### config.mk
export PLATFORM = asap7
export DESIGN_NAME = am2946_ctl_flat
export DESIGN_NICKNAME = d
export VERILOG_FILES = /design/src/rtl/am2946_ctl_if.sv /design/src/rtl/am2946_ctl.sv /design/src/flat_wrapper.sv
export SDC_FILE = /design/constraint.sdc
export NUM_CORES = 1
export LEC_CHECK = 0
export ABC_CLOCK_PERIOD_IN_PS = 330
export BUFFER_PORTS_ARGS = -buffer_cell BUFx2_ASAP7_75t_R
export CORE_ASPECT_RATIO = 1.5
export CORE_MARGIN = 1.2
export CORE_UTILIZATION = 58
export CORNER = TC
export DETAILED_ROUTE_END_ITERATION = 8
export GPL_TIMING_DRIVEN = 0
export PLACE_DENSITY = 0.86
export SKIP_LAST_GASP = 1
export SYNTH_ARGS = -nofsm -noshare
export SYNTH_HDL_FRONTEND = slang
export SYNTH_SLANG_ARGS = --single-unit
### constraint.sdc
# times in ps, capacitances in fF
create_clock -name clk -period 330 [get_ports clk]
set_input_delay 49.5 -clock clk [delete_from_list [all_inputs] [get_ports clk]]
set_output_delay 49.5 -clock clk [all_outputs]
set_load 2 [all_outputs]
### src/rtl/am2946_ctl_if.sv
// Request/grant and transceiver-control bundle between the two bus masters
// and the am2946 direction controller.
interface am2946_ctl_if;
    logic reqa;
    logic reqb;
    logic gnta;
    logic gntb;
    logic cd;
    logic tr_;
    logic busy;

    modport master (
        output reqa,
        output reqb,
        input  gnta,
        input  gntb,
        input  cd,
        input  tr_,
        input  busy
    );

    modport slave (
        input  reqa,
        input  reqb,
        output gnta,
        output gntb,
        output cd,
        output tr_,
        output busy
    );
endinterface

### src/rtl/am2946_ctl.sv
// Arbitrates A/B bus masters over an inverting transceiver pair so that the
// direction line only moves while the transceiver is disabled.
module am2946_ctl #(
    parameter int unsigned TURN    = 2,
    parameter int unsigned MAXHOLD = 16
) (
    input  logic       clk,
    input  logic       rst,
    am2946_ctl_if.slave bus
);

    localparam int HW = (MAXHOLD == 0) ? 1 : $clog2(MAXHOLD + 1);
    localparam logic [HW-1:0] HOLD_SAT  = HW'(MAXHOLD);
    localparam logic [HW-1:0] HOLD_LAST = HW'((MAXHOLD == 0) ? 0 : MAXHOLD - 1);
    localparam logic [3:0]    TURN_LOAD = 4'(TURN - 1);
    localparam bit            PREEMPT_EN = (MAXHOLD != 0);

    typedef enum logic [1:0] {
        ST_IDLE,
        ST_TURN,
        ST_ACTIVE,
        ST_DRAIN
    } state_t;

    state_t          state_reg,   state_next;
    logic            tr_reg,      tr_next;
    logic            prio_reg,    prio_next;     // 1 = A side has priority
    logic            holder_reg,  holder_next;   // 1 = A side owns the bus
    logic [3:0]      turncnt_reg, turncnt_next;
    logic [HW-1:0]   holdcnt_reg, holdcnt_next;
    logic            cd_reg,      cd_next;
    logic            gnta_reg,    gnta_next;
    logic            gntb_reg,    gntb_next;
    logic            busy_reg,    busy_next;

    logic winner_a;
    logic holder_req;
    logic other_req;

    assign winner_a   = bus.reqa & (~bus.reqb | prio_reg);
    assign holder_req = holder_reg ? bus.reqa : bus.reqb;
    assign other_req  = holder_reg ? bus.reqb : bus.reqa;

    always_ff @(posedge clk or posedge rst) begin
        if (rst) begin
            state_reg   <= ST_IDLE;
            tr_reg      <= 1'b0;
            prio_reg    <= 1'b1;
            holder_reg  <= 1'b0;
            turncnt_reg <= '0;
            holdcnt_reg <= '0;
            cd_reg      <= 1'b1;
            gnta_reg    <= 1'b0;
            gntb_reg    <= 1'b0;
            busy_reg    <= 1'b0;
        end else begin
            state_reg   <= state_next;
            tr_reg      <= tr_next;
            prio_reg    <= prio_next;
            holder_reg  <= holder_next;
            turncnt_reg <= turncnt_next;
            holdcnt_reg <= holdcnt_next;
            cd_reg      <= cd_next;
            gnta_reg    <= gnta_next;
            gntb_reg    <= gntb_next;
            busy_reg    <= busy_next;
        end
    end

    always_comb begin
        state_next   = state_reg;
        tr_next      = tr_reg;
        prio_next    = prio_reg;
        holder_next  = holder_reg;
        turncnt_next = turncnt_reg;
        holdcnt_next = holdcnt_reg;

        case (state_reg)
            ST_IDLE: begin
                if (bus.reqa || bus.reqb) begin
                    holder_next  = winner_a;
                    holdcnt_next = '0;
                    if (winner_a == tr_reg) begin
                        state_next = ST_ACTIVE;
                    end else begin
                        // Direction flips here, while cd is still asserted.
                        state_next   = ST_TURN;
                        tr_next      = winner_a;
                        turncnt_next = TURN_LOAD;
                    end
                end
            end
            ST_TURN: begin
                if (turncnt_reg == 4'd0) begin
                    state_next   = ST_ACTIVE;
                    holdcnt_next = '0;
                end else begin
                    turncnt_next = turncnt_reg - 4'd1;
                end
            end
            ST_ACTIVE: begin
                if (!holder_req) begin
                    state_next = ST_DRAIN;
                end else if (PREEMPT_EN && other_req &&
                             (holdcnt_reg == HOLD_LAST || holdcnt_reg == HOLD_SAT)) begin
                    state_next = ST_DRAIN;
                end else if (holdcnt_reg != HOLD_SAT) begin
                    holdcnt_next = holdcnt_reg + 1'b1;
                end
            end
            ST_DRAIN: begin
                prio_next  = ~holder_reg;
                state_next = ST_IDLE;
            end
            default: begin
                state_next = ST_IDLE;
            end
        endcase

        // Outputs are registered images of the next state.
        cd_next   = (state_next != ST_ACTIVE);
        gnta_next = (state_next == ST_ACTIVE) &  holder_next;
        gntb_next = (state_next == ST_ACTIVE) & ~holder_next;
        busy_next = (state_next != ST_IDLE);
    end

    assign bus.cd   = cd_reg;
    assign bus.tr_  = tr_reg;
    assign bus.gnta = gnta_reg;
    assign bus.gntb = gntb_reg;
    assign bus.busy = busy_reg;

endmodule

### src/flat_wrapper.sv
// flat-port wrapper written by rule: the top's interface ports become plain ports
module am2946_ctl_flat 
#(
    parameter int unsigned TURN    = 2,
    parameter int unsigned MAXHOLD = 16
)
  (clk, rst, bus_reqa, bus_reqb, bus_gnta, bus_gntb, bus_cd, bus_tr_, bus_busy);
  am2946_ctl_if bus_i ();
  input  logic clk;
  input  logic rst;
  input wire logic [$bits(bus_i.reqa)-1:0] bus_reqa;
  input wire logic [$bits(bus_i.reqb)-1:0] bus_reqb;
  output wire logic [$bits(bus_i.gnta)-1:0] bus_gnta;
  output wire logic [$bits(bus_i.gntb)-1:0] bus_gntb;
  output wire logic [$bits(bus_i.cd)-1:0] bus_cd;
  output wire logic [$bits(bus_i.tr_)-1:0] bus_tr_;
  output wire logic [$bits(bus_i.busy)-1:0] bus_busy;
  assign bus_i.reqa = bus_reqa;
  assign bus_i.reqb = bus_reqb;
  assign bus_gnta = bus_i.gnta;
  assign bus_gntb = bus_i.gntb;
  assign bus_cd = bus_i.cd;
  assign bus_tr_ = bus_i.tr_;
  assign bus_busy = bus_i.busy;
  am2946_ctl #(.TURN(TURN), .MAXHOLD(MAXHOLD)) u_core (.clk(clk), .rst(rst), .bus(bus_i));
endmodule
# Word-level counts from Yosys, hierarchy flattened
# Index checks and enable logic that the tools add are counted.
# word_totals
output_inout_bits	5
word_cells	67
reg_bits	18
# op_classes
muxes	20
bitwise_logic	8
reduce_logical	11
addsub	2
eq_ne	16
# ops
cell	n
$mux W5	5
$pmux W5 S3	1
$mux W4	3
$mux W2	5
$ne A2 B1 Y1 const B	4
$ne A2 B2 Y1 const B	4
$pmux W2 S4	1
$pmux W4 S2	1
$eq A2 B2 Y1 const B	3
$reduce_and A6 Y1	1
$add A5 B1 Y5 const B	1
$eq A5 B4 Y1 const B	1
$eq A5 B5 Y1 const B	1
$ne A5 B5 Y1 const B	1
$logic_not A4 Y1	1
$mux W1	4
$not A1 Y1	4
$reduce_and A4 Y1	1
$reduce_bool A2 Y1	2
$sub A4 B1 Y4 const B	1
$and A1 B1 Y1	3
$reduce_and A3 Y1	1
$reduce_bool A3 Y1	1
$eq A2 B1 Y1 const B	1
other kinds (5)	6

# Depth between registers and ports, before layout
# Gate-level depths: netlist (run 1).
# logic_depth
depth_word	9
depth_mapped	8

# Worst setup path after synthesis (run 1)
# Ideal clock, no wire load.
# synth_path
path_kind	flip-flop to flip-flop
from	reg u_core.holdcnt_reg[0]
to	reg u_core.gntb_reg (netlist: u_core.bus.gntb)
setup_slack_ps	55.2
synth_period_minus_slack_ps	274.8
setup_time_ps	8.5
path_stages_with_launch	7
t_arrival_ps	266.3
cell_sequence	DFFASRHQNx1 > OR3x1 > OR3x1 > AO22x2 > AND2x4 > OA211x2 > OA211x2
# synth_between
elab_chain_len	8
elab_cells_between_ends	9
cone_classes	eq/ne (3); mux (3); bitwise (1); reduce/logical (2)
# synth_lines
item	line_no	text
start, declared	am2946_ctl.sv:30	logic [HW-1:0] holdcnt_reg, holdcnt_next;
start signal, assigned	am2946_ctl.sv:62	holdcnt_reg <= holdcnt_next;
$eq A5 B4 Y1 or $eq A5 B5 Y1 (tied branches)	am2946_ctl.sv:105	(holdcnt_reg == HOLD_LAST || holdcnt_reg == HOLD_SAT)) begin
$logic_or A1 B1 Y1 *	am2946_ctl.sv:105	
$logic_and A1 B1 Y1 *	am2946_ctl.sv:104	end else if (PREEMPT_EN && other_req &&
$mux W2 *	am2946_ctl.sv:104	
$mux W2 *	am2946_ctl.sv:102	if (!holder_req) begin
$pmux W2 S4 *	am2946_ctl.sv:78	case (state_reg)
$eq A2 B2 Y1 *	am2946_ctl.sv:123	gntb_next = (state_next == ST_ACTIVE) & ~holder_next;
$and A1 B1 Y1 *	am2946_ctl.sv:123	
via u_core.gntb_next	am2946_ctl.sv:33	logic gntb_reg, gntb_next;
end signal, assigned	am2946_ctl.sv:65	gntb_reg <= gntb_next;
end, declared	am2946_ctl.sv:33	
# The timed path passes the listed nets; every way through them passes the cells marked *.
# A chain may end at the register's enable or synchronous reset.

# Worst setup path after layout (run 1)
# Same ends and word-level chain as after synthesis.

==> results.sh, run 1 <==
export IMPL_cp_slowest_cell="DFFASRHQNx1"
export IMPL_yosys_warnings=1
export IMPL_stdcell_area_um2=18.3
export IMPL_drc=0
export IMPL_synth_adder_area_share=0
export IMPL_stdcell_count=187
export IMPL_setup_total_negative_slack_ps=0
export IMPL_cts_sink_count=18
export IMPL_design_core_area_um2=24.4
export IMPL_cts_hold_repair_buffers=0
export IMPL_worst_setup_hold_path_clk_slew_ps=31
export IMPL_end_kind="flip-flop"
export IMPL_grtUsagem3=0.134
export IMPL_critical_path_cell_by_cell="INVx1 -> OR5x1 -> AO22x2 -> AND2x4 -> OA211x2 -> OA211x2"
export IMPL_largest_register_ff_count=5
export IMPL_vias=1059
export IMPL_grt_use_m4=0.0127
export IMPL_grt_most_used_layer="M3"
export IMPL_timing_max_slew_rel_slack=0.512
export IMPL_synth_xor_xnor_area_share=0.0105
export IMPL_clock_tree_root_cell="BUFx2"
export IMPL_drv_slew=0
export IMPL_drtIter0Drc=17
export IMPL_synth_seq_area_share=0.445
export IMPL_synth_top_area_frac=0.445
export IMPL_cts_setup_buffers=0
export IMPL_cts_max_path_buffers=2
export IMPL_cp_required_ps=371
export IMPL_ctsResizeCount=0
export IMPL_htree_num_levels=1
export IMPL_finalNetCount=148
export IMPL_dp_cells=183
export IMPL_power_per_cell_area_mw_per_mm2=18600
export IMPL_final_antenna_net_count=0
export IMPL_grt_pass1_wl_um=426
export IMPL_yosys_top_cells_area="DFFASRHQNx1 45%, OR3x1 5.7%, INVx1 5.4%"
export IMPL_height_of_the_die_um=8.69
export IMPL_cp_data_arrival_time_ps=336
export IMPL_final_min_clock_period_ps=295
export IMPL_final_setup_skew_ps=3.68
export IMPL_timing_critical_path_buf_inv=1
export IMPL_design_die_area_um2=57.3
export IMPL_post_synth_instance_area_um2=15.3
export IMPL_crit_type="flip-flop to flip-flop"
export IMPL_worst_slew_pin_slew_ps=156
export IMPL_hold_path_class="input port to async pin"
export IMPL_count_of_input_and_output_buffers=8
export IMPL_ys_types=23
export IMPL_globalRoutem2Util=0.103
export IMPL_detailed_place_area_um2=17.9
export IMPL_critical_path_max_fanout=6
export IMPL_status="complete, no violations"
export IMPL_drt_total_wl_um=243
export IMPL_tritoncts="built"
export IMPL_route_detailed_wl_per_inst_um=1.30
export IMPL_cap_violations=0
export IMPL_global_route_overflow_total=0
export IMPL_detail_route_vias_per_cell=5.66
export IMPL_final_period_utilization=0.893
export IMPL_syn_mean_instance_area_um2=0.134
export IMPL_syn_inst=114
export IMPL_placer_congestion_estimate=0.519
export IMPL_dr_pass1_iters=4
export IMPL_setup_violations_final=0
export IMPL_critical_path_startpoint_type="flip-flop"
export IMPL_cts_buffers=3
export IMPL_synth_simple_gate_area_share=0.258
export IMPL_synth_seq_cells=18
export IMPL_design_portCount=9
export IMPL_dpl_hpwl_um=196
export IMPL_grt_pass1_vias=1067
export IMPL_rsz_0062_raised_after_global_routing="false"
export IMPL_power_ir_vdd_worst_v=0.00795
export IMPL_cpLargestDelayFamily="compound AO/OA/AOI/OAI gates"
export IMPL_combinational_family_with_the_most_area_after_synthesis="simple AND/OR/NAND/NOR gates"
export IMPL_synthToLayoutAreaGrowth_pct=19.6
export IMPL_pin_count_of_the_biggest_net_entering_global_routing=19
export IMPL_critPathMostFrequentCell="OA211x2"
export IMPL_synth_compound_area_share=0.201
export IMPL_clock_latency_ps=44
export IMPL_fmaxAchievable_ghz=3.39
export IMPL_slowest_delay_ps=82
export IMPL_final_core_util=0.752
export IMPL_initial_utilization=0.629
export IMPL_hold_violations=0
export IMPL_yosysTopAreaCell="DFFASRHQNx1"
export IMPL_antenna_diode_count=0
export IMPL_cellLeakagePower_uw=0.0123
export IMPL_num_rows=22
export IMPL_final_layout_size_suffix_gt1_frac=0.308
export IMPL_grt_usage=0.0562
export IMPL_die_x_um=6.60
[worst register-to-register path: stages, from the launching register on]
cell and delay [ps]:
DFFASRHQNx1 82, INVx1 24, OR5x1 54, AO22x2 35, AND2x4 23, OA211x2 34
OA211x2 39
[report_power, final]
group / leakage, uW / switching [uW] / total (uW) / internal [uW]
clock: 0.000443 / 19.5 / 39.1 / 19.5
combinational: 0.00894 / 94.9 / 186 / 90.9
sequential: 0.00294 / 24.0 / 116 / 92.2
[stage by stage]
step	hold slack [ps]	worst slack (ps)	power, uW
floorplan	56.0	55.2	276
global placement	58.1	43.2	299
detailed placement	58.9	41.8	303
CTS	38.1	37.3	341
global route	38.1	28.2	354
finish	37.6	35.3	341
[synth_stat cells]
cell and n:
TIEHIx1 1, NAND2x1 6, AND3x1 5, AND2x4 1, OR2x2 3, DFFASRHQNx1 18, AND4x2 4, AO22x2 1
OA21x2 7, NOR2x1 7, NAND2x2 1, OAI21x1 4, AOI21x1 2, BUFx2 2, OR5x1 1, BUFx6f 2
AND2x2 3, XNOR2x2 1, AND4x1 1, INVx1 19, OR3x1 10, AO21x1 8, OA211x2 7
[kinds of logic (layout without fill, tap and decap cells)]
| kind of cell | count (synthesis) | count (layout) |
|---|---|---|
| AO/OA/AOI/OAI | 29 | 29 |
| XOR/XNOR | 1 | 1 |
| AND/OR/NAND/NOR | 42 | 42 |
| flip-flops | 18 | 18 |
| buffers and inverters | 23 | 35 |
| other | 1 | 18 |
[layer usage]
metal,vias to the layer above,part of all wire,wire (um)
M1,422,-,-
M2,589,0.33,80
M3,41,0.60,145
M4,7,0.049,12
M5,0,0.016,4
M6,0,0,0
M7,-,0,0
[cell usage in the layout (no fill, tap or decap)]
cell / synthesis / final
BUFx8: 0 / 1
AND2x2: 3 / 3
AND4x1: 1 / 1
TIEHIx1: 1 / 18
AND4x2: 4 / 4
OAI21x1: 4 / 4
DFFASRHQNx1: 18 / 18
AND3x1: 5 / 5
OR2x2: 3 / 3
OR3x1: 10 / 10
NOR2x1: 7 / 7
AND2x4: 1 / 1
AOI21x1: 2 / 2
NAND2x1: 6 / 6
OA21x2: 7 / 7
BUFx2: 2 / 13
OA211x2: 7 / 7
AO21x1: 8 / 8
NAND2x2: 1 / 1
OR5x1: 1 / 1
INVx1: 19 / 19
AO22x2: 1 / 1
XNOR2x2: 1 / 1
BUFx6f: 2 / 2
[final cells by class]
class / count / area, um^2
Sequential cell: 18 / 6.82
Inverter: 19 / 0.831
Multi-Input combinational cell: 72 / 7.19
Fill cell: 128 / 6.05
Tie cell: 18 / 0.787
Tap cell: 44 / 1.28
Timing Repair Buffer: 8 / 0.583
Buffer: 4 / 0.437
Clock buffer: 4 / 0.394
[path summary, 6_finish.rpt]
kind	slack (ps)	endpoint	startpoint	cells after the start
max in group asynchronous	224	u_core.bus.cd$_DFF_PP1_	rst	2
hold reg to reg	57	u_core.turncnt_reg[3]$_DFFE_PP0P_	u_core.turncnt_reg[3]$_DFFE_PP0P_	1
setup reg to reg	35	u_core.bus.gntb$_DFF_PP0_	u_core.holdcnt_reg[0]$_DFFE_PP0P_	6
setup / recovery	35	u_core.bus.gntb$_DFF_PP0_	u_core.holdcnt_reg[0]$_DFFE_PP0P_	6
hold / removal	38	u_core.holder_reg$_DFF_PP0_	rst	2
min in group clk	49	u_core.bus.busy$_DFF_PP0_	bus_reqb	3
(Power assumes the default switching activity.)
==> run 2: changes to the inputs <==
--- a/config.mk
+++ b/config.mk
@@ -13,7 +13,7 @@
 export CORNER = TC
 export DETAILED_ROUTE_END_ITERATION = 8
 export GPL_TIMING_DRIVEN = 0
-export PLACE_DENSITY = 0.86
+export PLACE_DENSITY = 0.79
 export SKIP_LAST_GASP = 1
 export SYNTH_ARGS = -nofsm -noshare
 export SYNTH_HDL_FRONTEND = slang
==> run 2 against run 1 <==
Net effect: sequential share of layout area grew 0.36 points; largest power group unchanged; critical path depth stayed put; cell area down 0.95%; flip-flop and latch count did not move; fmax decreased by 0.49%; clock power decreased by 29%; clock-buffer cell count shrank 1; combinational power barely moved.
==> results.sh, run 2 (same netlist as run 1, synthesis figures left out) <==
export IMPL_drtIter0Drc=30
export IMPL_pin_count_of_the_biggest_net_entering_global_routing=19
export IMPL_grt_pass1_vias=1051
export IMPL_cts_max_path_buffers=2
export IMPL_rsz_0062_raised_after_global_routing="false"
export IMPL_final_period_utilization=0.897
export IMPL_grt_pass1_wl_um=424
export IMPL_timing_critical_path_buf_inv=0
export IMPL_design_core_area_um2=24.4
export IMPL_setup_violations_final=0
export IMPL_detail_route_vias_per_cell=5.67
export IMPL_global_route_overflow_total=0
export IMPL_cts_sink_count=18
export IMPL_hold_path_class="input port to async pin"
export IMPL_final_layout_size_suffix_gt1_frac=0.303
export IMPL_slowest_delay_ps=85
export IMPL_cp_required_ps=369
export IMPL_count_of_input_and_output_buffers=8
export IMPL_setup_total_negative_slack_ps=0
export IMPL_dpl_hpwl_um=201
export IMPL_p_sw_uw=136
export IMPL_grt_most_used_layer="M3"
export IMPL_drv_slew=0
export IMPL_cpLargestDelayFamily="compound AO/OA/AOI/OAI gates"
export IMPL_worst_slew_pin_slew_ps=156
export IMPL_final_antenna_net_count=0
export IMPL_drt_total_wl_um=248
export IMPL_end_kind="flip-flop"
export IMPL_clock_power_share=0.084
export IMPL_final_min_clock_period_ps=296
export IMPL_final_setup_skew_ps=3.46
export IMPL_globalRoutem2Util=0.107
export IMPL_critical_path_max_fanout=6
export IMPL_pwr_share_seq=0.355
export IMPL_cp_data_arrival_time_ps=336
export IMPL_antenna_diode_count=0
export IMPL_fmaxAchievable_ghz=3.38
export IMPL_design_portCount=9
export IMPL_synthToLayoutAreaGrowth_pct=18.5
export IMPL_dr_pass1_iters=3
export IMPL_clock_tree_root_cell="BUFx2"
export IMPL_cts_setup_buffers=0
export IMPL_drc=0
export IMPL_hold_violations=0
export IMPL_grt_usage=0.0571
export IMPL_placer_congestion_estimate=0.506
export IMPL_status="complete, no violations"
export IMPL_cts_buffers=3
export IMPL_num_rows=22
export IMPL_swShare=0.414
export IMPL_die_x_um=6.60
export IMPL_cell_internal_pwr_uw=193
export IMPL_height_of_the_die_um=8.69
export IMPL_critical_path_cell_by_cell="OR3x1 -> OR3x1 -> AO22x2 -> AND2x4 -> OA211x2 -> OA211x2"
export IMPL_grt_use_m4=0.0112
export IMPL_power_combinational_fraction=0.561
export IMPL_largest_register_ff_count=5
export IMPL_design_die_area_um2=57.3
export IMPL_grtUsagem3=0.134
export IMPL_cp_slowest_cell="DFFASRHQNx1"
export IMPL_power_per_cell_area_mw_per_mm2=18100
export IMPL_ctsResizeCount=0
export IMPL_dp_cells=183
export IMPL_cts_hold_repair_buffers=0
export IMPL_vias=1054
export IMPL_worst_setup_hold_path_clk_slew_ps=29
export IMPL_layout_commonest_cell="INVx1"
export IMPL_tritoncts="built"
export IMPL_timing_max_slew_rel_slack=0.512
export IMPL_finalNetCount=148
export IMPL_htree_num_levels=1
export IMPL_stdcell_count=186
export IMPL_power_ir_vdd_worst_v=0.00797
export IMPL_clock_latency_ps=44
export IMPL_initial_utilization=0.629
export IMPL_most_common_layout_cells="19 x INVx1, 18 x DFFASRHQNx1, 18 x TIEHIx1"
export IMPL_route_detailed_wl_per_inst_um=1.33
export IMPL_cellLeakagePower_uw=0.0121
export IMPL_critical_path_startpoint_type="flip-flop"
export IMPL_cap_violations=0
export IMPL_crit_type="flip-flop to flip-flop"
## run 2: cell count changes in the layout (fill, tap and decap cells not counted), sizes merged
cell / delta
BUF: -1
## run 2: cell type report
class	instances	area [um^2]
plain buffers	4	0.437
clock buffers	3	0.219
fillers	141	6.23
inverters	19	0.831
multi-input cells	72	7.19
flip-flops and latches	18	6.82
well taps	44	1.28
tie cells	18	0.787
repair buffers	8	0.583
## run 2: worst paths after layout
kind | startpoint | end | slack, ps | depth (start not counted)
worst min-delay path | rst | u_core.turncnt_reg[3]$_DFFE_PP0P_ | 39 | 2
max in group asynchronous | rst | u_core.prio_reg$_DFFE_PP1P_ | 223 | 2
worst max-delay path | u_core.holdcnt_reg[0]$_DFFE_PP0P_ | u_core.bus.gntb$_DFF_PP0_ | 34 | 6
worst min register to register | u_core.turncnt_reg[3]$_DFFE_PP0P_ | u_core.turncnt_reg[3]$_DFFE_PP0P_ | 58 | 1
worst max register to register | u_core.holdcnt_reg[0]$_DFFE_PP0P_ | u_core.bus.gntb$_DFF_PP0_ | 34 | 6
min in group clk | bus_reqb | u_core.bus.busy$_DFF_PP0_ | 50 | 3
## run 2: power by group through the flow
stage | sequential [uW] | combinational, uW | clock, uW
finish | 117 | 184 | 27.6
global route | 119 | 195 | 29.7
CTS | 117 | 185 | 28.0
detailed placement | 119 | 185 | 0
global placement | 118 | 182 | 0
floorplan | 115 | 161 | 0
## run 2: per-stage QoR
stage               worst slack, ps   util  hold slack (ps)  total power [uW]  cell area (um^2)
finish                         33.9  0.745             38.6               329              18.2
global placement               41.5  0.736             57.8               300              17.9
CTS                            35.8  0.745             39.0               329              18.2
floorplan                      55.2      -             56.0               276              16.1
global route                   27.8  0.745             39.8               343              18.2
detailed placement             39.4  0.736             59.0               303              17.9
## run 2: per-layer routing
metal  up-vias  share of wire  wire (um)
M7           -              0          0
M6           0              0          0
M5           0          0.028          7
M4           9          0.044         11
M3          43           0.60        149
M2         581           0.32         80
M1         421              -          -
==> run 3: changes to the inputs <==
--- a/config.mk
+++ b/config.mk
@@ -7,13 +7,14 @@
 export LEC_CHECK = 0
 export ABC_CLOCK_PERIOD_IN_PS = 330
 export BUFFER_PORTS_ARGS = -buffer_cell BUFx2_ASAP7_75t_R
+export CAP_MARGIN = 40
 export CORE_ASPECT_RATIO = 1.5
 export CORE_MARGIN = 1.2
 export CORE_UTILIZATION = 58
 export CORNER = TC
 export DETAILED_ROUTE_END_ITERATION = 8
 export GPL_TIMING_DRIVEN = 0
-export PLACE_DENSITY = 0.79
+export PLACE_DENSITY_LB_ADDON = 0.15
 export SKIP_LAST_GASP = 1
 export SYNTH_ARGS = -nofsm -noshare
 export SYNTH_HDL_FRONTEND = slang
==> run 3 against run 2 <==
Net effect: routed wire length decreased by 3.2%; flip-flop and latch count did not move; total power is 3.7% higher; clock skew up 0.42 ps; critical path depth stayed put; critical path type unchanged; largest power group unchanged.
==> results.sh, run 3 (same netlist as run 1, synthesis figures left out) <==
export IMPL_status="complete, no violations"
export IMPL_worst_setup_hold_path_clk_slew_ps=32
export IMPL_multi_input_comb_area_um2=7.19
export IMPL_hold_violations=0
export IMPL_cp_required_ps=371
export IMPL_cp_data_arrival_time_ps=336
export IMPL_finalNetCount=148
export IMPL_setup_total_negative_slack_ps=0
export IMPL_height_of_the_die_um=8.69
export IMPL_stdcell_area_um2=18.3
export IMPL_p_sw_uw=138
export IMPL_dp_cells=183
export IMPL_cts_setup_buffers=0
export IMPL_cts_sink_count=18
export IMPL_hold_path_class="input port to async pin"
export IMPL_final_antenna_net_count=0
export IMPL_cts_hold_repair_buffers=0
export IMPL_final_period_utilization=0.894
export IMPL_critical_path_max_fanout=6
export IMPL_largest_register_ff_count=5
export IMPL_drv_slew=0
export IMPL_rsz_0062_raised_after_global_routing="false"
export IMPL_end_kind="flip-flop"
export IMPL_clock_power_share=0.116
export IMPL_final_setup_skew_ps=3.89
export IMPL_initial_utilization=0.629
export IMPL_cell_internal_pwr_uw=203
export IMPL_crit_type="flip-flop to flip-flop"
export IMPL_cts_max_path_buffers=2
export IMPL_tritoncts="built"
export IMPL_synthToLayoutAreaGrowth_pct=19.6
export IMPL_dpl_hpwl_um=197
export IMPL_cap_violations=0
export IMPL_final_layout_size_suffix_gt1_frac=0.308
export IMPL_swShare=0.405
export IMPL_power_combinational_fraction=0.543
export IMPL_grt_usage=0.0555
export IMPL_seq_area_um2=6.82
export IMPL_grt_pass1_vias=1013
export IMPL_die_x_um=6.60
export IMPL_drt_total_wl_um=240
export IMPL_worst_slew_pin_slew_ps=153
export IMPL_cts_buffers=3
export IMPL_clock_latency_ps=45
export IMPL_power_per_cell_area_mw_per_mm2=18600
export IMPL_final_min_clock_period_ps=295
export IMPL_whs_ps=35.4
export IMPL_cellLeakagePower_uw=0.0123
export IMPL_drtIter0Drc=12
export IMPL_pwr_share_seq=0.341
export IMPL_p_total_uw=341
export IMPL_design_die_area_um2=57.3
export IMPL_layout_filler_cells=148
export IMPL_placer_congestion_estimate=0.528
export IMPL_count_of_input_and_output_buffers=8
export IMPL_design_portCount=9
export IMPL_pin_count_of_the_biggest_net_entering_global_routing=19
export IMPL_global_route_overflow_total=0
export IMPL_route_detailed_wl_per_inst_um=1.28
export IMPL_timing_max_slew_rel_slack=0.522
export IMPL_grt_pass1_wl_um=413
export IMPL_stdcell_count=187
export IMPL_power_ir_vdd_worst_v=0.00761
export IMPL_antenna_diode_count=0
export IMPL_htree_num_levels=1
export IMPL_clock_tree_root_cell="BUFx2"
export IMPL_design_core_area_um2=24.4
export IMPL_num_rows=22
export IMPL_layout_commonest_cell="INVx1"
export IMPL_drc=0
export IMPL_most_common_layout_cells="19 x INVx1, 18 x DFFASRHQNx1, 18 x TIEHIx1"
export IMPL_critical_path_startpoint_type="flip-flop"
export IMPL_setup_violations_final=0
export IMPL_fmaxAchievable_ghz=3.39
export IMPL_vias=1059
export IMPL_detailed_place_area_um2=17.9
export IMPL_detail_route_vias_per_cell=5.66
export IMPL_dr_pass1_iters=2
export IMPL_ctsResizeCount=0
## run 3: stage by stage
stage / util / setup WS [ps]
global route: 0.752 / 26.9
detailed placement: 0.736 / 42.0
global placement: 0.736 / 43.1
floorplan: - / 55.2
CTS: 0.752 / 35.8
finish: 0.752 / 35.1
## run 3: routing by layer
layer	wire (um)	global-route usage	vias up
M4	16	0.0120	7
M2	78	0.106	580
M3	137	0.128	50
M6	0	0	0
M7	0	0	-
M5	7	0.0197	0
M1	-	-	422
## run 3: worst paths after layout
kind,start,end,slack [ps],depth (start not counted)
max reg2reg,u_core.holdcnt_reg[0]$_DFFE_PP0P_,u_core.bus.gntb$_DFF_PP0_,35,6
max in group asynchronous,rst,u_core.prio_reg$_DFFE_PP1P_,226,2
max,u_core.holdcnt_reg[0]$_DFFE_PP0P_,u_core.bus.gntb$_DFF_PP0_,35,6
min reg2reg,u_core.turncnt_reg[3]$_DFFE_PP0P_,u_core.turncnt_reg[3]$_DFFE_PP0P_,58,1
min in group clk,bus_reqb,u_core.bus.busy$_DFF_PP0_,48,3
min,rst,u_core.holdcnt_reg[1]$_DFFE_PP0P_,35,2
## run 3: worst max-delay path: stages, from the launching register on
cell and delay (ps):
DFFASRHQNx1 83, INVx1 24, OR5x1 52, AO22x2 34
AND2x4 23, OA211x2 35, OA211x2 39
## run 3: area by class of cell
type                            count  area share
Sequential cell                    18       0.372
Multi-Input combinational cell     72       0.392
Buffer                              4      0.0239
Tie cell                           18      0.0430
Inverter                           19      0.0453
Timing Repair Buffer                8      0.0318
Clock buffer                        4      0.0215
Tap cell                           44      0.0700
## run 3: power by group through the flow
stage / sequential (uW) / combinational [uW] / clock, uW
floorplan: 115 / 161 / 0
finish: 116 / 185 / 39.6
global placement: 118 / 182 / 0
detailed placement: 118 / 185 / 0
CTS: 116 / 185 / 39.6
global route: 118 / 196 / 41.1
